## src/rtl/key_load_sequencer.sv

```systemverilog
// Key-to-load-word sequencer: accepts one full key, emits it LOAD_W bits at a time (low slice first),
// plus an independent seedable Fibonacci LFSR pattern source.
module key_load_sequencer #(
    parameter int unsigned KEY_W     = 128,
    parameter int unsigned LOAD_W    = 64,
    parameter int unsigned LFSR_W    = 20,
    parameter logic [LFSR_W-1:0] LFSR_INIT = LFSR_W'(20'h99999),
    parameter logic [LFSR_W-1:0] LFSR_TAPS = LFSR_W'(20'h90000),
    localparam int unsigned N        = KEY_W / LOAD_W,
    localparam int unsigned IDX_W    = (N > 1) ? $clog2(N) : 1
) (
    input  logic              clk,
    input  logic              rst,
    input  logic              key_valid,
    output logic              key_ready,
    input  logic [KEY_W-1:0]  key,
    output logic              load_valid,
    input  logic              load_ready,
    output logic [LOAD_W-1:0] load,
    output logic [IDX_W-1:0]  load_idx,
    output logic              load_last,
    input  logic              lfsr_en,
    input  logic              lfsr_seed_we,
    input  logic [LFSR_W-1:0] lfsr_seed,
    output logic [LFSR_W-1:0] lfsr
);

    localparam logic [IDX_W-1:0] LAST_IDX = IDX_W'(N - 1);

    typedef enum logic {IDLE = 1'b0, SEND = 1'b1} state_e;

    state_e             state_q, state_d;
    logic [KEY_W-1:0]   shadow_q, shadow_d;
    logic [IDX_W-1:0]   idx_q, idx_d, nxt_idx;
    logic [LOAD_W-1:0]  load_q, load_d;
    logic               valid_q, valid_d;
    logic               last_q, last_d;
    logic [LFSR_W-1:0]  lfsr_q, lfsr_d;

    // Key FSM state and registered load-port outputs
    always_ff @(posedge clk or negedge rst) begin
        if (!rst) begin
            state_q  <= IDLE;
            shadow_q <= '0;
            idx_q    <= '0;
            load_q   <= '0;
            valid_q  <= 1'b0;
            last_q   <= 1'b0;
        end else begin
            state_q  <= state_d;
            shadow_q <= shadow_d;
            idx_q    <= idx_d;
            load_q   <= load_d;
            valid_q  <= valid_d;
            last_q   <= last_d;
        end
    end

    // Next-state and next-output decode; every output is precomputed one edge ahead
    always_comb begin
        state_d  = state_q;
        shadow_d = shadow_q;
        idx_d    = idx_q;
        load_d   = load_q;
        valid_d  = valid_q;
        last_d   = last_q;
        nxt_idx  = idx_q + IDX_W'(1);
        case (state_q)
            IDLE: begin
                if (key_valid) begin
                    shadow_d = key;
                    idx_d    = '0;
                    load_d   = key[LOAD_W-1:0];
                    valid_d  = 1'b1;
                    last_d   = (N == 1);
                    state_d  = SEND;
                end
            end
            SEND: begin
                if (load_ready) begin
                    if (idx_q == LAST_IDX) begin
                        state_d = IDLE;
                        idx_d   = '0;
                        load_d  = '0;
                        valid_d = 1'b0;
                        last_d  = 1'b0;
                    end else begin
                        idx_d  = nxt_idx;
                        load_d = LOAD_W'(shadow_q >> (LOAD_W * 32'(nxt_idx)));
                        last_d = (nxt_idx == LAST_IDX);
                    end
                end
            end
            default: state_d = IDLE;
        endcase
    end

    // LFSR: seed beats step beats hold; an all-zero seed would lock up, so it maps to LFSR_INIT
    always_comb begin
        lfsr_d = lfsr_q;
        if (lfsr_seed_we) begin
            lfsr_d = (lfsr_seed == '0) ? LFSR_INIT : lfsr_seed;
        end else if (lfsr_en) begin
            lfsr_d = {lfsr_q[LFSR_W-2:0], ^(lfsr_q & LFSR_TAPS)};
        end
    end

    always_ff @(posedge clk or negedge rst) begin
        if (!rst) begin
            lfsr_q <= LFSR_INIT;
        end else begin
            lfsr_q <= lfsr_d;
        end
    end

    assign key_ready  = (state_q == IDLE);
    assign load_valid = valid_q;
    assign load       = load_q;
    assign load_idx   = idx_q;
    assign load_last  = last_q;
    assign lfsr       = lfsr_q;

endmodule

```

## config.mk

```make
export PLATFORM = ihp-sg13g2
export DESIGN_NAME = key_load_sequencer
export DESIGN_NICKNAME = d
export VERILOG_FILES = /design/src/rtl/key_load_sequencer.sv
export SDC_FILE = /design/constraint.sdc
export NUM_CORES = 1
export LEC_CHECK = 0
export BUFFER_PORTS_ARGS = -buffer_cell sg13g2_buf_2
export CAP_MARGIN = 20
export CORE_ASPECT_RATIO = 0.6
export CORE_MARGIN = 17
export CORE_UTILIZATION = 47
export DETAILED_ROUTE_END_ITERATION = 7
export PLACE_DENSITY_LB_ADDON = 0.12
export SYNTH_ARGS = -nofsm -noshare
export SYNTH_HDL_FRONTEND = slang
export SYNTH_SLANG_ARGS = --single-unit
```

## constraint.sdc

```tcl
create_clock -name clk -period 0.95 [get_ports clk]
set_input_delay 0.19 -clock clk [delete_from_list [all_inputs] [get_ports clk]]
set_output_delay 0.19 -clock clk [all_outputs]
set_load 0.005 [all_outputs]
```

Word level (Yosys, flattened, before mapping)
Cells that the tools add are included.
{"block": "word_totals", "register_bits": 215, "out_inout_bits": 88}
{"block": "classes", "add_sub_neg": 1, "eq_ne": 3, "n_shift": 1, "mux": 19, "bitwise": 1, "n_reduce_logical": 6}
{"op": "$mux W64", "count": 3}
{"op": "$pmux W64 S2", "count": 1}
{"op": "$shr A128 B7 Y64", "count": 1}
{"op": "$mux W20", "count": 3}
{"op": "$logic_not A20 Y1", "count": 1}
{"op": "$reduce_xor A20 Y1", "count": 1}
{"op": "$mux W1", "count": 9}
{"op": "$pmux W1 S2", "count": 3}
{"op": "$ne A2 B2 Y1 const B", "count": 2}
{"op": "$reduce_and A2 Y1", "count": 2}
{"op": "$reduce_and A3 Y1", "count": 1}
{"op": "$ne A2 B1 Y1 const B", "count": 1}
{"op": "$reduce_bool A2 Y1", "count": 1}
{"op": "$add A1 B1 Y1 const B", "count": 1}
{"op": "$not A1 Y1", "count": 1}

Logic depth before layout (Yosys ltp)
Gate-level depths: netlist of the first run.
{"block": "depth", "depth_word": 5, "mapped_depth": 7, "mapped_depth_nobuf": 3}

Worst setup path after synthesis of the first run
Ideal clock, no wire load.
{"block": "synth_timing", "path_type": "register to register", "from": "reg state_q", "to": "reg load_q[62] (netlist: load[62])", "setup_time_ps": 122, "arrival_time_ps": 806, "slack_ps": 23, "stages_incl_launch_ff": 7, "n_path_buf": 3, "path_cell_list": "dfrbpq_1 -> buf_16 -> nand2b_2 -> buf_8 -> and2_2 -> buf_16 -> mux2_1"}
{"block": "synth_between", "elab_chain_cells": 3, "word_cells_on_any_way": 5, "classes_between": "eq/ne (2); mux (1); bitwise (1); reduce/logical (1)"}
{"item": "start: declaration", "line": "32", "rtl": "state_e state_q, state_d;"}
{"item": "start signal: assignment", "line": "50", "rtl": "state_q <= state_d;"}
{"item": "$not A1 Y1 (no source line)"}
{"item": "$ne A2 B2 Y1 (no source line)"}
{"item": "$reduce_and A2 Y1 (no source line)"}
{"item": "end signal: assignment", "line": "53", "rtl": "load_q <= load_d;"}
{"item": "end: declaration", "line": "35", "rtl": "logic [LOAD_W-1:0] load_q, load_d;"}
Several ways; a longest one is shown, not always the timed one.
A chain may end at the register's enable or synchronous reset.

Worst setup path after layout of the first run
{"block": "layout_timing", "from": "reg state_q", "to": "out key_ready"}
{"block": "layout_between", "elab_chain_cells": 1}
{"item": "$not A1 Y1 (no source line)"}
{"item": "end: declaration", "line": "15", "rtl": "output logic key_ready,"}
Every way passes these cells.

==> results of run 1 <==
[cells in the final DEF (no fill, tap or decap), drive strengths merged]
cell	n
buf	421
dfrbpq	151
inv	86
mux2	79
nand2	76
o21ai	69
a22oi	69
dlygate4sd3	31
nand2b	8
a21oi	7
nor2	7
and2	7
a221oi	5
or2	5
nand3b	5
nor4	4
nor2b	3
a21o	1
nor3	1
and4	1
xnor2	1
xor2	1
[critical path, delay by kind of cell, from the launching register on]
kind | cells | cell delay, ns
buffers and inverters | 3 | 0.23
DFF | 1 | 0.21
[flip-flops by register name, indices dropped and copies added, names as in the netlist]
name	count
state_q	1
load_valid	1
lfsr	20
shadow_q	64
load	64
load_last	1
[timing repair]
action                     in CTS  in global routing
setup endpoints to repair      56                 97
gates resized for setup         6                112
hold endpoints to repair       18                 13
setup buffers                   3                  7
hold buffers                   18                 13
pin swaps                       0                 60
[per-layer routing]
layer   track usage, %  up-vias  wire length (um)
Metal5               0        -                 4
Metal1               -     3077                 -
Metal2           24.85     2805             16660
Metal4          0.1012        2               673
Metal3           16.72      133             13890
[layout make-up]
| type | instances | area [um2] |
|---|---|---|
| Fill cell | 1116 | 8112 |
| Sequential cell | 151 | 7405 |
| Timing Repair Buffer | 403 | 4656 |
| Multi-Input combinational cell | 349 | 4137 |
| Clock buffer | 49 | 1504 |
| Inverter | 77 | 422.8 |
| Clock inverter | 9 | 48.99 |
[kinds of logic (layout without fill, tap and decap cells)]
kind of cell / after synthesis / count (layout) / share of synthesized area (%)
AND/OR/NAND/NOR: 117 / 117 / 7.612
AO/OA/AOI/OAI: 151 / 151 / 12.13
XOR/XNOR: 2 / 2 / 0.2311
flip-flops: 151 / 151 / 58.89
buffers and inverters: 123 / 538 / 9.735
multiplexers: 79 / 79 / 11.41
[report_power, final]
group | internal, W | switching [W] | total [W]
Sequential | 0.0125 | 0.00117 | 0.0137
Combinational | 0.00463 | 0.00339 | 0.00802
Clock | 0.00501 | 0.00220 | 0.00721
Total | 0.0222 | 0.00676 | 0.0290
[through the flow]
| stage | hold slack [ns] | std cells |
|---|---|---|
| after floorplan | 0.2710 | 623 |
| after global placement | 0.2822 | 939 |
| after detailed placement | 0.2857 | 939 |
| after CTS | 0.001754 | 1018 |
| after global routing | -0.0006319 | 1038 |
| final | 0.02153 | 1038 |
[worst max path at each step]
stage                endpoint  slack (ns)  depth (start not counted)         start
finish              key_ready       -0.03                          3       state_q
global route         load[50]       -0.08                          6       state_q
CTS                   load[7]       -0.02                          6       state_q
detailed placement    lfsr[8]       -0.11                          5  lfsr_seed[9]
global placement      lfsr[8]       -0.09                          5  lfsr_seed[9]
floorplan            load[62]        0.02                          6       state_q
==> flow_summary.ini, run 1 <==
[run_status]
outcome = complete, but fails checks
violations = fanout limit, setup timing

[global_route]
track_usage_pct = 10.18
antenna_found_initial = 0
grt_pass1_wl_mm = 46.22
first_global_vias = 6438
grt_overflow_total = 0
grt_max_degree = 17

[timing]
min_period_ns = 0.9787
drv_fanout = 1
finalSetupTns_ns = -0.1645
finalSetupViolCount = 15
hold_violations = 0
setup_slack_ns = -0.02870
rsz0062_at_grt = yes
fmax_mhz = 1022
skew_ns = 0.007247
drv_slew = 0
tightest_slew_ns = 0.2350
slew_headroom_pct = 90.63
fin_crit_sh_pct = 103.0

[logic_synthesis]
yosysSeqAreaShare_pct = 58.89
synth_fp_nets = 777
synth_warnings = 1
synth_flop_cell = dfrbpq_1
synthDistinctLibCells = 29
postSynthCellCount = 623
synth.avg_cell_area_um2 = 20.17
synth_top_area_share_pct = 58.89
post-synth-top-area-cell = dfrbpq_1
ys_top_cells_by_area = dfrbpq_1 59%, mux2_1 11%, a22oi_1 6.0%
synth-seq-cells = 151
synth_area_um2 = 12560
synth_common_cells = 151 x dfrbpq_1, 79 x mux2_1, 76 x inv_1, 76 x nand2_1
yosysMostFrequentCell = dfrbpq_1

[cts]
cts_buffers = 49
cts_sinks = 151
cts.clk_slew.worst_paths_ns = 0.03
cts.htree.levels = 5
clockRootBuffer = buf_8
clock_path_buffers = 3
insertion_delay_ns = 0.37
cts_tree = built

[placed_design]
place_ws_ns = -0.1149
place.gp.congestion = 0.5776
io_buffers = 241
placed_cell_area_um2 = 15360
dp_hpwl_mm = 24.36

[cells_and_area]
fin_util_pct = 69.14
antennaDiodeCount = 0
drive_above_1_share_pct = 42.77
finalNetCount = 1185
area_delta_synth_final_pct = 44.64
stdcell_area_um2 = 18170

[drt]
drtPass1Iterations = 4
wirelength_mm = 31.23
post-route-drc-count = 0
drt_iter0_drc = 284
num_vias = 6017
wl_per_cell_um = 30.08
detail-route-antenna-nets = 0
vias_per_cell = 5.797

[worst_setup_path]
slowest_delay_ns = 0.21
r2r_end = load[50]
timing.rr.start = state_q
ff2ff_setup_slack_ns = -0.03
start_kind = flip-flop
cp_cell_sequence = buf_2 -> inv_2 -> buf_2
cp_slowest_cell = dfrbpq_2
rr_worst_depth = 6
arrival_ns = 0.79
crit_path_end_kind = output port
critical_path_class = flip-flop to output port
cp.required_ns = 0.76
crit_top_cell = buf_2
crit_fanout = 4

[pwr]
ir_drop_mv = 33.19
power_w = 0.02895
cellLeakagePower_nw = 701.3
powerDensity_nw_per_um2 = 1593

[job]
drv_cap = 0

[min_path]
hold_path_end = shadow_q[100]
min_from = key[100]
hold_class = input pin to flip-flop
min_path_cells = 2

[floorplan]
start_util_pct = 47.80
rows = 33
coreArea_um2 = 26290
dieArea_um2 = 39370
dieWidth_um = 245.1
io_pins = 242
n_tap_cell = 0
die_h_um = 160.7
Note: power is estimated with default switching activity, not from simulation.
==> run 2, diff against run 1 <==
--- a/config.mk
+++ b/config.mk
@@ -11,7 +11,7 @@
 export CORE_MARGIN = 17
 export CORE_UTILIZATION = 47
 export DETAILED_ROUTE_END_ITERATION = 7
-export PLACE_DENSITY_LB_ADDON = 0.12
+export PLACE_DENSITY = 0.78
 export SYNTH_ARGS = -nofsm -noshare
 export SYNTH_HDL_FRONTEND = slang
 export SYNTH_SLANG_ARGS = --single-unit
==> run 2 against run 1 <==
The run ends with fanout limit unresolved. Clock power about the same. Flip-flop and latch count unchanged. Highest routed layer is now Metal4. Routed wire length decreased by 0.11%.
==> flow_summary.ini, run 2 (synthesized netlist as in run 1, its figures left out) <==
[run_status]
outcome = complete, but fails checks
violations = fanout limit

[worst_setup_path]
timing.rr.start = state_q
arrival_ns = 0.75
critical_path_class = flip-flop to output port
cp-startpoint = state_q
crit_path_end_kind = output port
slowest_delay_ns = 0.21
setup.worst_path.end = key_ready
cp_slowest_cell = dfrbpq_2
rr_worst_depth = 5
crit_top_cell = buf_8
crit_fanout = 5
cp_cell_sequence = buf_8 -> inv_8 -> buf_8
r2r_end = load[15]
start_kind = flip-flop
ff2ff_setup_slack_ns = 0.02
cp.required_ns = 0.76

[drt]
vias_per_cell = 5.804
wirelength_mm = 31.19
wl_per_cell_um = 29.88
detail-route-antenna-nets = 0
num_vias = 6059
post-route-drc-count = 0
drt_iter0_drc = 283
drtPass1Iterations = 4

[pwr]
comb_power_share_pct = 25.3
clkPwrFrac_pct = 25.9
ir_drop_mv = 22.73
sequentialPowerShare_pct = 48.9
p_sw_w = 0.006395
p_int_w = 0.02147
cellLeakagePower_nw = 709.5
switching_share_pct = 22.95
powerDensity_nw_per_um2 = 1563

[floorplan]
dieWidth_um = 245.1
die_h_um = 160.7
coreArea_um2 = 26290
start_util_pct = 47.80
rows = 33
io_pins = 242
n_tap_cell = 0
dieArea_um2 = 39370

[cts]
clockRootBuffer = buf_8
cts.htree.levels = 5
clock_path_buffers = 3
insertion_delay_ns = 0.36
cts_sinks = 151
cts_buffers = 49
cts.clk_slew.worst_paths_ns = 0.03
cts_tree = built

[global_route]
antenna_found_initial = 0
grt_max_degree = 17
first_global_vias = 6611
grt_overflow_total = 0
track_usage_pct = 10.20
grt_pass1_wl_mm = 46.53

[timing]
finalSetupTns_ns = 0
slew_headroom_pct = 91.15
holdWs_ns = 0.01668
rsz0062_at_grt = yes
finalSetupViolCount = 0
tightest_slew_ns = 0.2219
setup_slack_ns = 0.005908
hold_violations = 0
skew_ns = 0.007461
drv_fanout = 1
drv_slew = 0
min_period_ns = 0.9441
fin_crit_sh_pct = 99.38
fmax_mhz = 1059

[cells_and_area]
antennaDiodeCount = 0
instances_no_fill = 1044
area_delta_synth_final_pct = 41.88
drive_above_1_share_pct = 36.59
layout_common_cells = 271 x buf_2, 147 x dfrbpq_1, 83 x inv_1
multiInputGateArea_um2 = 3961
n_fill_cell = 1155
mostFrequentLayoutCell = buf_2
regArea_um2 = 7405
finalNetCount = 1191

[min_path]
hold_class = input pin to flip-flop

[job]
drv_cap = 0

[placed_design]
place.gp.congestion = 0.5984
place_ws_ns = -0.1058
io_buffers = 241
dp_hpwl_mm = 23.78
place_inst = 938
## run 2: cell types whose count changed in the layout (fill, tap and decap cells not counted), sizes merged
cell,change
dlygate4sd3,+12
buf,-6
## run 2: metal layers
metal   global-route usage [%]  wire (um)  vias to the layer above
Metal1                       -          -                     3093
Metal3                   17.34      14510                      122
Metal2                   24.15      16040                     2844
Metal4                 0.08998        636                        0
Metal5                       0          0                        -
## run 2: through the flow
| stage | utilization (%) | power (W) | cell area (um2) |
|---|---|---|---|
| final | 67.82 | 0.02786 | 17830 |
| after global routing | 67.82 | 0.02907 | 17830 |
| after CTS | 66.42 | 0.02759 | 17460 |
| after detailed placement | 58.43 | 0.02013 | 15360 |
| after global placement | 58.40 | 0.01989 | 15350 |
| after floorplan | - | 0.01735 | 12560 |
## run 2: worst max-delay path, delay by kind of cell (launching register included)
kind | cells | cell delay (ns)
buffers and inverters | 3 | 0.18
flip-flops | 1 | 0.21
## run 2: worst min-delay path by stage
stage            startpoint             to  slack (ns)  cells past startpoint
6_report       lfsr_seed[2]        lfsr[2]        0.02                      3
5_1_grt            key[111]  shadow_q[111]      0.0009                      2
4_1_cts            key[122]  shadow_q[122]       0.001                      2
3_5_place_dp   shadow_q[96]       load[32]        0.28                      2
3_3_place_gp   shadow_q[97]       load[33]        0.28                      2
2_1_floorplan  shadow_q[64]        load[0]        0.27                      2
## run 2: repair_timing
| item | 4_1_cts | 5_1_grt |
|---|---|---|
| hold endpoints to repair | 30 | 13 |
| endpoints found under the setup margin | 23 | 53 |
| pin swaps | 0 | 8 |
| resized for setup | 12 | 27 |
| setup buffers | 1 | 5 |
| hold buffers | 30 | 13 |
## run 2: cell type report
class / instances / share of cell area (%)
clock inverter: 9 / 0.2748
timing repair buffer: 409 / 25.09
inverter: 77 / 2.443
sequential: 151 / 41.54
clock buffer: 49 / 8.438
multi-input combinational: 349 / 22.22
## run 2: power by group through the flow
stage               Combinational (W)  Clock [W]  Sequential (W)
floorplan                     0.00401          0          0.0133
CTS                           0.00675    0.00725          0.0136
detailed placement            0.00652          0          0.0136
global placement              0.00632          0          0.0136
global route                  0.00768    0.00756          0.0138
finish                        0.00704    0.00721          0.0136
